--- src/rtl/dmem_ctrl.sv ---
// dmem_ctrl: data-memory controller between the pipeline memory stage and a
// synchronous single-port SRAM. It accepts one load or store at a time. An
// in-range access spends one ACCESS cycle on the SRAM, then WAIT_CYCLES wait
// cycles, then one DONE cycle. An out-of-range access goes straight to DONE
// with an error flag and never touches the SRAM.
//
// Ports
//   clk, rst            : clock, asynchronous active-high reset
//   dmem_read/write     : load/store request, held until resp_done
//   mem_addr, mem_wdata : byte address and store data of the request
//   resp_rdata          : load data (0 for stores and errors)
//   resp_done, resp_err : one-cycle completion pulse / out-of-range flag
//   busy                : high whenever the controller is not IDLE
//   sram_ce/we/addr/wdata, sram_rdata : SRAM port (read data one cycle after ce)
module dmem_ctrl #(
    parameter int ADDR_W      = 14,
    parameter int WAIT_CYCLES = 2
) (
    input  logic              clk,
    input  logic              rst,
    input  logic              dmem_read,
    input  logic              dmem_write,
    input  logic [31:0]       mem_addr,
    input  logic [31:0]       mem_wdata,
    output logic [31:0]       resp_rdata,
    output logic              resp_done,
    output logic              resp_err,
    output logic              busy,
    output logic              sram_ce,
    output logic              sram_we,
    output logic [ADDR_W-1:0] sram_addr,
    output logic [31:0]       sram_wdata,
    input  logic [31:0]       sram_rdata
);

    typedef enum logic [1:0] {
        S_IDLE   = 2'd0,
        S_ACCESS = 2'd1,
        S_WAIT   = 2'd2,
        S_DONE   = 2'd3
    } state_t;

    localparam logic [3:0] CNT_LOAD = 4'(WAIT_CYCLES - 1);

    state_t              r_state;
    state_t              w_next;
    logic [3:0]          r_cnt;
    logic                r_we;
    logic                r_err;
    logic [ADDR_W-1:0]   r_addr;
    logic [31:0]         r_wdata;
    logic [31:0]         r_rdata;

    logic                w_req;
    logic                w_in_range;
    logic                w_accept;
    logic                w_first_wait;

    assign w_req        = dmem_read | dmem_write;
    // Everything above the word-address field must be zero; the byte offset
    // bits [1:0] play no part in the range test or the word address.
    assign w_in_range   = (mem_addr >> (ADDR_W + 2)) == 32'd0;
    assign w_accept     = (r_state == S_IDLE) && w_req;
    // The counter is loaded with CNT_LOAD on entry and only counts down, so
    // holding CNT_LOAD inside WAIT identifies the first wait cycle.
    assign w_first_wait = (r_state == S_WAIT) && (r_cnt == CNT_LOAD);

    // State register
    always_ff @(posedge clk or posedge rst) begin
        if (rst) begin
            r_state <= S_IDLE;
        end else begin
            r_state <= w_next;
        end
    end

    // Next-state logic
    always_comb begin
        w_next = r_state;
        case (r_state)
            S_IDLE: begin
                if (w_req) begin
                    w_next = w_in_range ? S_ACCESS : S_DONE;
                end
            end
            S_ACCESS: w_next = S_WAIT;
            S_WAIT:   w_next = (r_cnt == 4'd0) ? S_DONE : S_WAIT;
            S_DONE:   w_next = S_IDLE;
            default:  w_next = S_IDLE;
        endcase
    end

    // Request capture, wait counter and read-data register. These are all
    // cleared by reset because they drive the outputs directly.
    always_ff @(posedge clk or posedge rst) begin
        if (rst) begin
            r_cnt   <= 4'd0;
            r_we    <= 1'b0;
            r_err   <= 1'b0;
            r_addr  <= '0;
            r_wdata <= 32'd0;
            r_rdata <= 32'd0;
        end else begin
            if (w_accept) begin
                // Write wins when both request lines are high.
                r_we    <= dmem_write;
                r_addr  <= mem_addr[ADDR_W+1:2];
                r_wdata <= mem_wdata;
                r_err   <= ~w_in_range;
                // An error response carries zero data, so clear it here;
                // in-range accesses update it in their first wait cycle.
                if (!w_in_range) begin
                    r_rdata <= 32'd0;
                end
            end

            if (r_state == S_ACCESS) begin
                r_cnt <= CNT_LOAD;
            end else if ((r_state == S_WAIT) && (r_cnt != 4'd0)) begin
                r_cnt <= r_cnt - 4'd1;
            end

            // SRAM data is valid in the cycle after ce; stores return zero.
            if (w_first_wait) begin
                r_rdata <= r_we ? 32'd0 : sram_rdata;
            end
        end
    end

    // Output logic
    always_comb begin
        sram_ce    = (r_state == S_ACCESS);
        sram_we    = (r_state == S_ACCESS) && r_we;
        sram_addr  = r_addr;
        sram_wdata = r_wdata;
        resp_done  = (r_state == S_DONE);
        resp_err   = (r_state == S_DONE) && r_err;
        busy       = (r_state != S_IDLE);
        resp_rdata = r_rdata;
    end

endmodule

--- config.mk ---
export PLATFORM = ihp-sg13g2
export DESIGN_NAME = dmem_ctrl
export DESIGN_NICKNAME = d
export VERILOG_FILES = /design/src/rtl/dmem_ctrl.sv
export SDC_FILE = /design/constraint.sdc
export NUM_CORES = 1
export LEC_CHECK = 0
export ABC_AREA = 0
export BUFFER_PORTS_ARGS = -buffer_cell sg13g2_buf_2
export CAP_MARGIN = 20
export CORE_ASPECT_RATIO = 1.25
export CORE_MARGIN = 20
export CORE_UTILIZATION = 43
export CTS_CLUSTER_SIZE = 5
export DETAILED_ROUTE_END_ITERATION = 10
export GPL_TIMING_DRIVEN = 0
export PLACE_DENSITY = 0.81
export SYNTH_ARGS = -nofsm -noshare
export SYNTH_HDL_FRONTEND = slang
export SYNTH_SLANG_ARGS = --single-unit
--- constraint.sdc ---
create_clock -name clk -period 2 [get_ports clk]
set_clock_uncertainty 0.15 [all_clocks]
set_input_delay 0.1 -clock clk [delete_from_list [all_inputs] [get_ports clk]]
set_output_delay 0.1 -clock clk [all_outputs]
set_load 0.02 [all_outputs]
==> Word level (Yosys, flattened, before mapping) <==
Index checks and enable logic that the tools add are counted.
{ "word_totals": {"output_inout_bits": 83, "input_bits": 100, "reg_bits": 86} }
{ "classes": {"bitwise": 2, "add_sub_neg": 1, "n_reduce_logical": 13, "n_mux": 10, "eq_ne": 6} }
{ "op_table": {"columns": ["cell", "count"], "rows": [
  ["$mux W32", 4],
  ["$logic_not A32 Y1", 1],
  ["$mux W4", 2],
  ["$pmux W2 S4", 1],
  ["$reduce_bool A2 Y1", 3],
  ["$logic_and A1 B1 Y1", 5],
  ["$eq A2 B2 Y1 const B", 2],
  ["$eq A4 B1 Y1 const B", 1],
  ["$logic_not A4 Y1", 1],
  ["$mux W2", 2],
  ["$reduce_bool A4 Y1", 1],
  ["$sub A4 B1 Y4 const B", 1],
  ["$eq A2 B1 Y1 const B", 1],
  ["$logic_not A2 Y1", 1],
  ["$ne A2 B1 Y1 const B", 1],
  ["$ne A2 B2 Y1 const B", 1],
  ["$reduce_and A2 Y1", 1],
  ["$mux W1", 1],
  ["$not A1 Y1", 1],
  ["$or A1 B1 Y1", 1]
]} }

==> Longest topological paths before layout <==
Gate-level depths: netlist (run 1).
{ "logic_depth": {"ltp_word": 4, "ltp_mapped": 5, "ltp_nobuf": 4} }

==> Least setup slack after synthesis (run 1) <==
OpenSTA, ideal clock, no wires.
{ "synth_path": {"path_type": "reg2reg", "from": "reg r_cnt[2]", "to": "reg r_rdata[0], in the netlist resp_rdata[0]", "arrival_time_ns": 0.931, "setup_time_ns": 0.117, "slack_ns": 0.802, "required_time_ns": 1.733, "path_stages_with_launch": 6, "path_buffers": 1, "path_cell_list": "dfrbpq_1 or4_1 nor3_2 buf_8 and2_1 a21o_1"} }
{ "synth_between": {"elab_chain_cells": 4, "word_cells_on_any_way": 6, "cone_classes": "2 x eq/ne; 1 x mux; 3 x reduce/logical"} }
{ "synth_lines": {"columns": ["element", "line", "text"], "rows": [
  ["start: declaration", "47", "logic [3:0] r_cnt;"],
  ["start signal: assignment", "120", "r_cnt <= r_cnt - 4'd1;"],
  ["$eq A4 B1 Y1 *", "66", "assign w_first_wait = (r_state == S_WAIT) && (r_cnt == CNT_LOAD);"],
  ["$logic_and A1 B1 Y1 *", "66", null],
  ["$ne A2 B1 Y1 (no line) / $reduce_bool A2 Y1 (equally long branches)", null, null],
  ["$reduce_and A2 Y1 (no line)", null, null],
  ["end signal: assignment", "125", "r_rdata <= r_we ? 32'd0 : sram_rdata;"],
  ["end: declaration", "52", "logic [31:0] r_rdata;"]
]} }
Every way passes the cells marked *; elsewhere a longest branch is shown, timed or not.
A chain may end at the register's enable or synchronous reset.

==> Worst setup path after layout (run 1) <==
{ "layout_path": {"from": "in mem_addr[21]", "to": "reg r_rdata[1], in the netlist resp_rdata[1]"} }
{ "layout_between": {"elab_chain_cells": 3} }
{ "layout_lines": {"columns": ["element", "line", "text"], "rows": [
  ["start: declaration", "23", "input logic [31:0] mem_addr,"],
  ["$logic_not A32 Y1", "62", "assign w_in_range = (mem_addr >> (ADDR_W + 2)) == 32'd0;"],
  ["$ne A2 B1 Y1 (no line)", null, null],
  ["$reduce_and A2 Y1 (no line)", null, null]
]} }
Every way passes these cells.

==> impl_metrics.csv, run 1 <==
group,metric,value,unit
die,start_util,44.6,%
final_layout,final_area,10100,um^2
critical_path,r2r_end,"sram_wdata[10]$_DFFE_PP0P_",
route,route.vias.total,3171,
timing,rsz0062_at_grt,"false",
run,cap_viol_max_count,0,
timing,worst_pin_slew,0.322,ns
timing,hold-worst-slack,0.00378,ns
route,routed_wl,18.1,mm
critical_path,r2r-start,"r_state[1]$_DFFE_PP0P_",
outcome,violations,"max-fanout violations",
die,dieHeight,177,um
grt,grt_max_degree,17,
pwr,power.switching,1.92,mW
critical_path,critPathRequiredTime,2.06,ns
pwr,p_leak,374,nW
critical_path,setup.reg_to_reg.worst_slack,0.20,ns
clock_network,htree_levels,4,
pwr,sw_frac_of_total,26.6,%
grt,first_global_vias,3394,
timing,drv_fanout,1,
pwr,pwr-share-clk,14.6,%
timing,fin_ws,0.191,ns
timing,post-route-period-util,90.4,%
pwr,total_power,7.23,mW
logic_synthesis,yosys-top-cells-area,"dfrbpq_1, mux2_1, a21o_1, and2_1, buf_8",
pwr,ir_drop,0.00803,V
logic_synthesis,yosysWarningCount,1,
timing,max_freq,0.553,GHz
final_layout,drive_above_1_share,37.2,%
logic_synthesis,syn_nets,356,
logic_synthesis,synthCells,256,
final_layout,syn_to_final_growth,57.2,%
pwr,p_int,5.31,mW
route,viasPerCell,5.51,
timing,slew_viol_final,0,
die,die_x,149,um
route,drtPass1Iterations,4,
logic_synthesis,synth_cell_types,27,
clock_network,cts_sinks,86,
grt,grt_antenna_before_repair,0,
final_layout,n_antenna_cell,0,
critical_path,critPathArrivalTime,1.87,ns
grt,grt_usage,9.34,%
timing,min_period,1.81,ns
route,drc_errors,0,
placed_design,place.gp.congestion,0.582,
clock_network,cts_tree,"built",
logic_synthesis,yosys.area.top_type,"dfrbpq_1",
timing,slew_headroom,87.2,%
logic_synthesis,netlist_area,6430,um^2
final_layout,final_nets,667,
timing,setup_viol,0,
min_path,hold_class,"input pin to asynchronous set/reset pin",
critical_path,worst_r2r_path_depth,7,
clock_network,cts_root_buf,"buf_4",
placed_design,placement.io_buffers,180,
logic_synthesis,avgSynthCellArea,25.1,um^2
route,wl_per_cell,31.6,um
critical_path,end_kind,"register",
critical_path,crit_fanout,8,
critical_path,worstSetupPathType,"input pin to register",
die,tap_cells,0,
pwr,p_seq_share,51.8,%
logic_synthesis,ys_seq_elements,86,
pwr,combPwrFrac,33.5,%
pwr,powerDensity,715,nW/um^2
route,first_iter_violations,136,
grt,grt_first_pass_wirelength,26.4,mm
logic_synthesis,yosysSeqAreaShare,65.5,%
route,detail-route-antenna-nets,0,
clock_network,insertion_delay,0.33,ns
critical_path,start_kind,"input pin",
logic_synthesis,synth.most_common_cell,"dfrbpq_1",
logic_synthesis,yosysTopAreaCellShare,65.5,%
die,core.rowCount,35,
clock_network,cts.clk_slew.worst_paths,0.03,ns
die,fp.coreArea,14400,um^2
placed_design,preCtsSetupSlack,0.241,ns
clock_network,numCtsBuffers,17,
grt,grt-ovfl-total,0,
placed_design,place_area,8250,um^2
timing,finalHoldViolations,0,
outcome,outcome,"finished with violations",
die,dieArea,26400,um^2
placed_design,dp_hpwl,12.4,mm
die,ios,183,
logic_synthesis,yosys-top-cells-count,"dfrbpq_1, mux2_1, and2_1, a21o_1",
logic_synthesis,synthFlopType,"dfrbpq_1",
clock_network,cts_buffer_depth,2,
layer usage:
metal | vias up | GRT usage [%] | routed length (um)
Metal1 | 1593 | - | -
Metal5 | - | 0 | 0
Metal2 | 1487 | 26.9 | 10800
Metal3 | 91 | 11.9 | 6670
Metal4 | 0 | 0.365 | 682
metrics by stage:
step | setup TNS [ns] | std cells | utilization, %
floorplan | 0 | 256 | -
global placement | -39.16 | 436 | 55.9
detailed placement | 0 | 462 | 57.3
CTS | 0 | 574 | 70.0
global route | 0 | 575 | 70.1
finish | 0 | 575 | 70.1
cell usage in the layout (no fill, tap or decap):
cell type / synthesis / final
dlygate4sd3_1: 0 / 85
mux2_1: 47 / 47
o21ai_1: 4 / 4
nor3_2: 1 / 1
and2_1: 35 / 35
nor2_1: 4 / 4
nor2b_1: 2 / 2
inv_1: 6 / 16
nand2b_1: 2 / 2
buf_4: 2 / 3
nand4_1: 1 / 1
a21oi_1: 3 / 3
nor4_2: 3 / 3
nor4_1: 2 / 2
or2_1: 2 / 2
buf_2: 1 / 181
buf_1: 3 / 29
dfrbpq_1: 86 / 86
nor3_1: 5 / 5
a22oi_1: 2 / 2
nor2b_2: 1 / 1
or4_1: 1 / 1
a21oi_2: 1 / 1
a21o_1: 32 / 32
buf_8: 6 / 23
nand2_1: 2 / 2
nor2_2: 1 / 1
nand3b_1: 1 / 1
repair_timing:
item | in CTS | in global routing
hold buffers | 85 | 0
endpoints found under the setup margin | 0 | 23
resized for setup | 0 | 0
endpoints found under the hold margin | 81 | 0
setup buffers | 0 | 1
critical path, stage by stage:
cell	delay [ns]
dlygate4sd3_1	0.36
buf_2	0.08
nor4_1	0.11
dlygate4sd3_1	0.42
nand4_1	0.21
a21oi_2	0.12
buf_8	0.10
buf_8	0.07
buf_1	0.16
a21o_1	0.15
kinds of logic after synthesis:
logic type             after synthesis  synth area share, %
muxes                               47                 13.3
and+or+nand+nor                     63                 9.73
DFF                                 86                 65.5
buffers and inverters               18                 3.64
AOI/OAI and AO/OA                   42                 7.87
layout make-up:
class,instances,area (um^2)
fillers,591,4300
flip-flops and latches,86,4210
repair buffers,292,3230
multi-input cells,152,1980
clock buffers,17,392
plain buffers,12,201
clock inverters,10,54.4
inverters,6,32.7
power by group through the flow:
stage	clock network, mW	logic [mW]	registers (mW)
2_1_floorplan	0	0.894	4.15
3_3_place_gp	0	2.18	3.74
3_5_place_dp	0	2.28	3.75
4_1_cts	1.08	2.39	3.73
5_1_grt	1.15	2.58	3.81
6_report	1.06	2.42	3.75
worst max-delay path by stage:
stage / from / to / slack [ns] / cells after the start
4_1_cts: mem_addr[21] / resp_rdata[20]$_DFFE_PP0P_ / 0.14 / 9
2_1_floorplan: rst / r_cnt[0]$_DFFE_PP0P_ / 0.05 / 1
3_3_place_gp: rst / resp_rdata[3]$_DFFE_PP0P_ / -0.47 / 2
5_1_grt: mem_addr[21] / resp_rdata[24]$_DFFE_PP0P_ / 0.07 / 10
6_report: mem_addr[21] / resp_rdata[1]$_DFFE_PP0P_ / 0.19 / 10
3_5_place_dp: r_state[1]$_DFFE_PP0P_ / sram_wdata[4]$_DFFE_PP0P_ / 0.24 / 7
flip-flops by register name (all words and copies together), names as in the netlist:
name,cells
r_state,2
sram_addr,14
r_we,1
sram_wdata,32
resp_rdata,32
r_err,1
r_cnt,4
Power figures use the tool's default switching activity.
==> inputs of run 2 (changes only) <==
==> constraint.sdc (replaced) <==
create_clock -name clk -period 1.52 [get_ports clk]
set_clock_uncertainty 0.15 [all_clocks]
set_input_delay 0.076 -clock clk [delete_from_list [all_inputs] [get_ports clk]]
set_output_delay 0.076 -clock clk [all_outputs]
set_load 0.02 [all_outputs]
==> impl_metrics.csv, run 2 (same netlist as run 1, synthesis figures left out) <==
group,metric,value,unit
outcome,violations,"max-fanout violations",
route,detail-route-antenna-nets,0,
timing,slew_headroom,90.8,%
min_path,hold_end,"resp_rdata[17]$_DFFE_PP0P_",
grt,grt-ovfl-total,0,
timing,drv_fanout,1,
critical_path,crit_family,"buffers and inverters",
route,drc_errors,0,
pwr,powerDensity,942,nW/um^2
critical_path,start_kind,"register",
die,start_util,44.6,%
final_layout,n_antenna_cell,0,
placed_design,place_area,8260,um^2
placed_design,dp_hpwl,12.5,mm
pwr,total_power,9.59,mW
die,die_x,149,um
final_layout,final_core_util,70.6,%
route,wl_metal4,423,um
route,drtPass1Iterations,5,
final_layout,drive_above_1_share,38.4,%
final_layout,final_cell_mix,"buf_2, dfrbpq_1, dlygate4sd3_1",
critical_path,slowest_delay,0.23,ns
die,core.rowCount,35,
critical_path,critPathRequiredTime,1.58,ns
route,route.vias.total,3158,
grt,grt_antenna_before_repair,0,
timing,fin_ws,0.0880,ns
grt,grt_usage,9.23,%
die,dieHeight,177,um
critical_path,worstSetupPathType,"register to register",
clock_network,insertion_delay,0.33,ns
clock_network,cts.clk_slew.worst_paths,0.03,ns
critical_path,r2r-start,"r_state[1]$_DFFE_PP0P_",
route,first_iter_violations,132,
pwr,ir_drop,0.0126,V
die,fp.coreArea,14400,um^2
critical_path,end_kind,"register",
timing,setup_viol,0,
min_path,hold_class,"input pin to register",
critical_path,crit_fanout,8,
timing,rsz0062_at_grt,"false",
clock_network,htree_levels,4,
clock_network,cts_root_buf,"buf_4",
placed_design,placement.io_buffers,180,
critical_path,slowest_stage,"dfrbpq_1",
timing,min_period,1.43,ns
grt,grt_first_pass_wirelength,26.2,mm
clock_network,cts_tree,"built",
critical_path,path_cells,"nor2_2 > nor2b_2 > buf_2 > buf_4 > buf_4 > buf_2 > mux2_1",
final_layout,final_common_cell,"buf_2",
run,cap_viol_max_count,0,
grt,grt_max_degree,17,
outcome,outcome,"finished with violations",
critical_path,r2r_end,"sram_wdata[5]$_DFFE_PP0P_",
clock_network,cts_sinks,86,
min_path,hold_path_depth,6,
route,viasPerCell,5.44,
final_layout,final_nets,672,
timing,worst_pin_slew,0.231,ns
route,topRoutingLayerUsed,"Metal4",
die,ios,183,
route,wl_metal3,6.32,mm
min_path,min-delay-start,"mem_addr[20]",
timing,post-route-period-util,94.2,%
timing,slew_viol_final,0,
route,routed_wl,18.0,mm
final_layout,syn_to_final_growth,58.3,%
pwr,p_leak,372,nW
placed_design,place.gp.congestion,0.579,
clock_network,numCtsBuffers,17,
die,dieArea,26400,um^2
route,metal2Wirelength,11.3,mm
timing,fin_setup_tns,0,ns
timing,max_freq,0.698,GHz
critical_path,critPathArrivalTime,1.49,ns
timing,finalHoldViolations,0,
die,tap_cells,0,
grt,first_global_vias,3289,
clock_network,cts_buffer_depth,2,
critical_path,worst_r2r_path_depth,7,
route,wl_per_cell,31.1,um
final_layout,final_area,10200,um^2
critical_path,worst-path-buf-inv,4,
placed_design,preCtsSetupSlack,-0.248,ns
critical_path,setup.reg_to_reg.worst_slack,0.09,ns
## run 2: changes by cell type in the layout (fill, tap and decap cells not counted), sizes merged
cell | before | now
buf | 236 | 242
dlygate4sd3 | 85 | 84
## run 2: area by class of cell
| class | count | area, um^2 |
|---|---|---|
| clock buffers | 17 | 392 |
| multi-input cells | 152 | 1980 |
| flip-flops and latches | 86 | 4210 |
| plain buffers | 12 | 201 |
| repair buffers | 297 | 3300 |
| inverters | 6 | 34.5 |
| clock inverters | 10 | 54.4 |
| fillers | 588 | 4230 |
## run 2: through the flow
stage,std cells,hold slack [ns]
finish,580,0.104
global route,580,0.108
CTS,577,0.0932
detailed placement,463,0.116
global placement,436,0.115
floorplan,256,0.0508
## run 2: layer usage
layer   up-vias  track usage (%)
Metal1     1609                -
Metal5        -                0
Metal2     1488             27.3
Metal4        0                0
Metal3       61             11.5
## run 2: power by group
part	total [mW]	switching, mW	internal [mW]
sequential	4.93	0.381	4.55
clock	1.39	0.578	0.812
combinational	3.26	1.60	1.66
## run 2: worst max-delay path by stage
stage | start | endpoint | slack (ns) | cells after the start
after floorplan | r_cnt[2]$_DFFE_PP0P_ | resp_rdata[0]$_DFFE_PP0P_ | 0.32 | 5
after global placement | rst | resp_rdata[15]$_DFFE_PP0P_ | 0.003 | 2
after detailed placement | r_state[1]$_DFFE_PP0P_ | sram_wdata[9]$_DFFE_PP0P_ | -0.25 | 7
after CTS | r_state[1]$_DFFE_PP0P_ | sram_wdata[23]$_DFFE_PP0P_ | 0.01 | 6
after global routing | r_state[1]$_DFFE_PP0P_ | sram_wdata[5]$_DFFE_PP0P_ | 0.001 | 7
final | r_state[1]$_DFFE_PP0P_ | sram_wdata[5]$_DFFE_PP0P_ | 0.09 | 7
## run 2: repair_timing
| action | CTS | global route |
|---|---|---|
| endpoints found under the setup margin | 40 | 57 |
| hold buffers | 84 | 0 |
| setup buffers | 3 | 3 |
| pin swaps | 1 | 2 |
| hold endpoints to repair | 84 | 0 |
| gates resized for setup | 4 | 4 |
## run 2: worst min-delay path, delay by kind of cell
| family | cells | cell delay [ns] |
|---|---|---|
| buf+inv | 2 | 0.14 |
| compound gates | 2 | 0.22 |
| simple gates | 2 | 0.11 |
==> inputs of run 3 (changes only) <==
--- a/config.mk
+++ b/config.mk
@@ -8,9 +8,12 @@
 export ABC_AREA = 0
 export BUFFER_PORTS_ARGS = -buffer_cell sg13g2_buf_2
 export CAP_MARGIN = 20
+export CELL_PAD_IN_SITES_DETAIL_PLACEMENT = 0
+export CELL_PAD_IN_SITES_GLOBAL_PLACEMENT = 2
 export CORE_ASPECT_RATIO = 1.25
 export CORE_MARGIN = 20
-export CORE_UTILIZATION = 43
+export CORE_UTILIZATION = 29
+export CTS_BUF_LIST = sg13g2_buf_2
 export CTS_CLUSTER_SIZE = 5
 export DETAILED_ROUTE_END_ITERATION = 10
 export GPL_TIMING_DRIVEN = 0
==> impl_metrics.csv, run 3 (same netlist as run 1, synthesis figures left out) <==
group,metric,value,unit
timing,slew_viol_final,0,
clock_network,cts_root_buf,"buf_2",
clock_network,htree_levels,4,
pwr,p_leak,816,nW
final_layout,final_common_cell,"buf_2",
die,die_x,173,um
final_layout,layout.cells.non_filler,581,
timing,fin_ws,0.0941,ns
timing,setup_viol,0,
critical_path,end_kind,"register",
pwr,p_seq_share,55.3,%
grt,grt_antenna_before_repair,0,
timing,drv_fanout,1,
pwr,power.switching,2.41,mW
min_path,hold_class,"input pin to register",
critical_path,start_kind,"register",
placed_design,preCtsSetupSlack,-0.312,ns
placed_design,place.gp.congestion,0.588,
final_layout,syn_to_final_growth,55.1,%
die,ios,183,
run,cap_viol_max_count,0,
grt,grt-ovfl-total,0,
timing,max_freq,0.701,GHz
clock_network,numCtsBuffers,17,
final_layout,final_nets,673,
grt,grt_max_degree,17,
die,tap_cells,0,
outcome,outcome,"finished with violations",
placed_design,dp_hpwl,13.0,mm
grt,grt_first_pass_wirelength,25.7,mm
pwr,total_power,8.85,mW
die,start_util,29.8,%
timing,finalHoldViolations,0,
clock_network,cts.clk_slew.worst_paths,0.08,ns
route,first_iter_violations,61,
route,wl_per_cell,29.5,um
timing,rsz0062_at_grt,"false",
pwr,pwr-share-clk,8.3,%
route,detail-route-antenna-nets,0,
outcome,violations,"max-fanout violations",
grt,grt_usage,6.60,%
die,core.rowCount,43,
clock_network,insertion_delay,0.34,ns
die,dieArea,35800,um^2
pwr,powerDensity,887,nW/um^2
timing,post-route-period-util,93.8,%
timing,worst_pin_slew,0.252,ns
route,drtPass1Iterations,4,
pwr,p_int,6.44,mW
die,fp.coreArea,21600,um^2
critical_path,critPathArrivalTime,1.49,ns
critical_path,setup.reg_to_reg.worst_slack,0.09,ns
route,routed_wl,17.1,mm
final_layout,fillers,1223,
clock_network,cts_buffer_depth,2,
pwr,sw_frac_of_total,27.2,%
grt,first_global_vias,3347,
critical_path,crit_fanout,8,
pwr,ir_drop,0.00842,V
pwr,combPwrFrac,36.4,%
critical_path,worstSetupPathType,"register to register",
timing,min_period,1.43,ns
final_layout,final_cell_mix,"buf_2, dfrbpq_1, dlygate4sd3_1",
final_layout,final_core_util,46.2,%
route,route.vias.total,2979,
timing,slew_headroom,89.9,%
final_layout,drive_above_1_share,38.7,%
die,dieHeight,207,um
route,viasPerCell,5.13,
placed_design,dp.cells,463,
placed_design,placement.io_buffers,180,
final_layout,n_antenna_cell,0,
clock_network,cts_tree,"built",
route,drc_errors,0,
critical_path,critPathRequiredTime,1.58,ns
clock_network,cts_sinks,86,
-- run 3: cell types whose count changed in the layout (fill, tap and decap cells not counted) --
cell,previous run,this run
nor2b_1,2,1
buf_1,27,28
dfrbpq_1,86,85
buf_8,24,9
nor2b_2,1,2
dfrbpq_2,0,1
buf_2,186,201
-- run 3: worst max-delay path, stage by stage, from the launching register on --
cell and delay, ns:
dfrbpq_1 0.25, or4_1 0.26, nor3_2 0.11, buf_8 0.11, buf_8 0.07, buf_1 0.16, and2_1 0.13, a21o_1 0.07
-- run 3: metal layers --
| layer | track usage, % | routed length, um | vias up | share of wire, % |
|---|---|---|---|---|
| Metal1 | - | - | 1597 | - |
| Metal2 | 16.8 | 9390 | 1362 | 55 |
| Metal3 | 10.4 | 7670 | 20 | 45 |
| Metal4 | 0 | 85 | 0 | 0.50 |
| Metal5 | 0 | 0 | - | 0 |
-- run 3: final timing paths --
path	end	startpoint	cells after the start
min in group asynchronous	sram_wdata[25]$_DFFE_PP0P_	rst	4
worst max register to register	resp_rdata[5]$_DFFE_PP0P_	r_cnt[2]$_DFFE_PP0P_	7
max in group asynchronous	resp_rdata[5]$_DFFE_PP0P_	rst	6
worst min register to register	resp_rdata[10]$_DFFE_PP0P_	resp_rdata[10]$_DFFE_PP0P_	1
worst max-delay path	resp_rdata[5]$_DFFE_PP0P_	r_cnt[2]$_DFFE_PP0P_	7
worst min-delay path	sram_addr[13]$_DFFE_PP0P_	mem_addr[15]	3
-- run 3: area by class of cell --
cell class,count,area (um^2),share of cell area (%)
sequential,86,4210,42.3
timing repair buffer,298,3310,33.2
multi-input combinational,152,1990,19.9
buffer,12,216,2.16
clock buffer,17,154,1.55
clock inverter,10,54.4,0.546
inverter,6,34.5,0.346
-- run 3: through the flow --
step                TNS (ns)  hold slack, ns  area, um^2
floorplan                  0          0.0508        6430
global placement       -3.85           0.114        8070
detailed placement     -7.03           0.116        8260
CTS                 -0.00253          0.0747        9900
global route               0          0.0844        9980
finish                     0           0.133        9980
-- run 3: repair_timing --
action	4_1_cts	5_1_grt
hold endpoints to repair	82	0
pin swaps	1	2
hold buffers	84	0
resized for setup	6	6
setup buffers	3	4
setup endpoints to repair	45	52
-- run 3: power by group through the flow --
stage	Sequential, mW	Combinational (mW)	Clock, mW
after floorplan	5.45	1.18	0
after global placement	4.92	2.92	0
after detailed placement	4.93	3.03	0
after CTS	4.89	3.19	0.779
after global routing	4.97	3.46	0.858
final	4.89	3.22	0.734
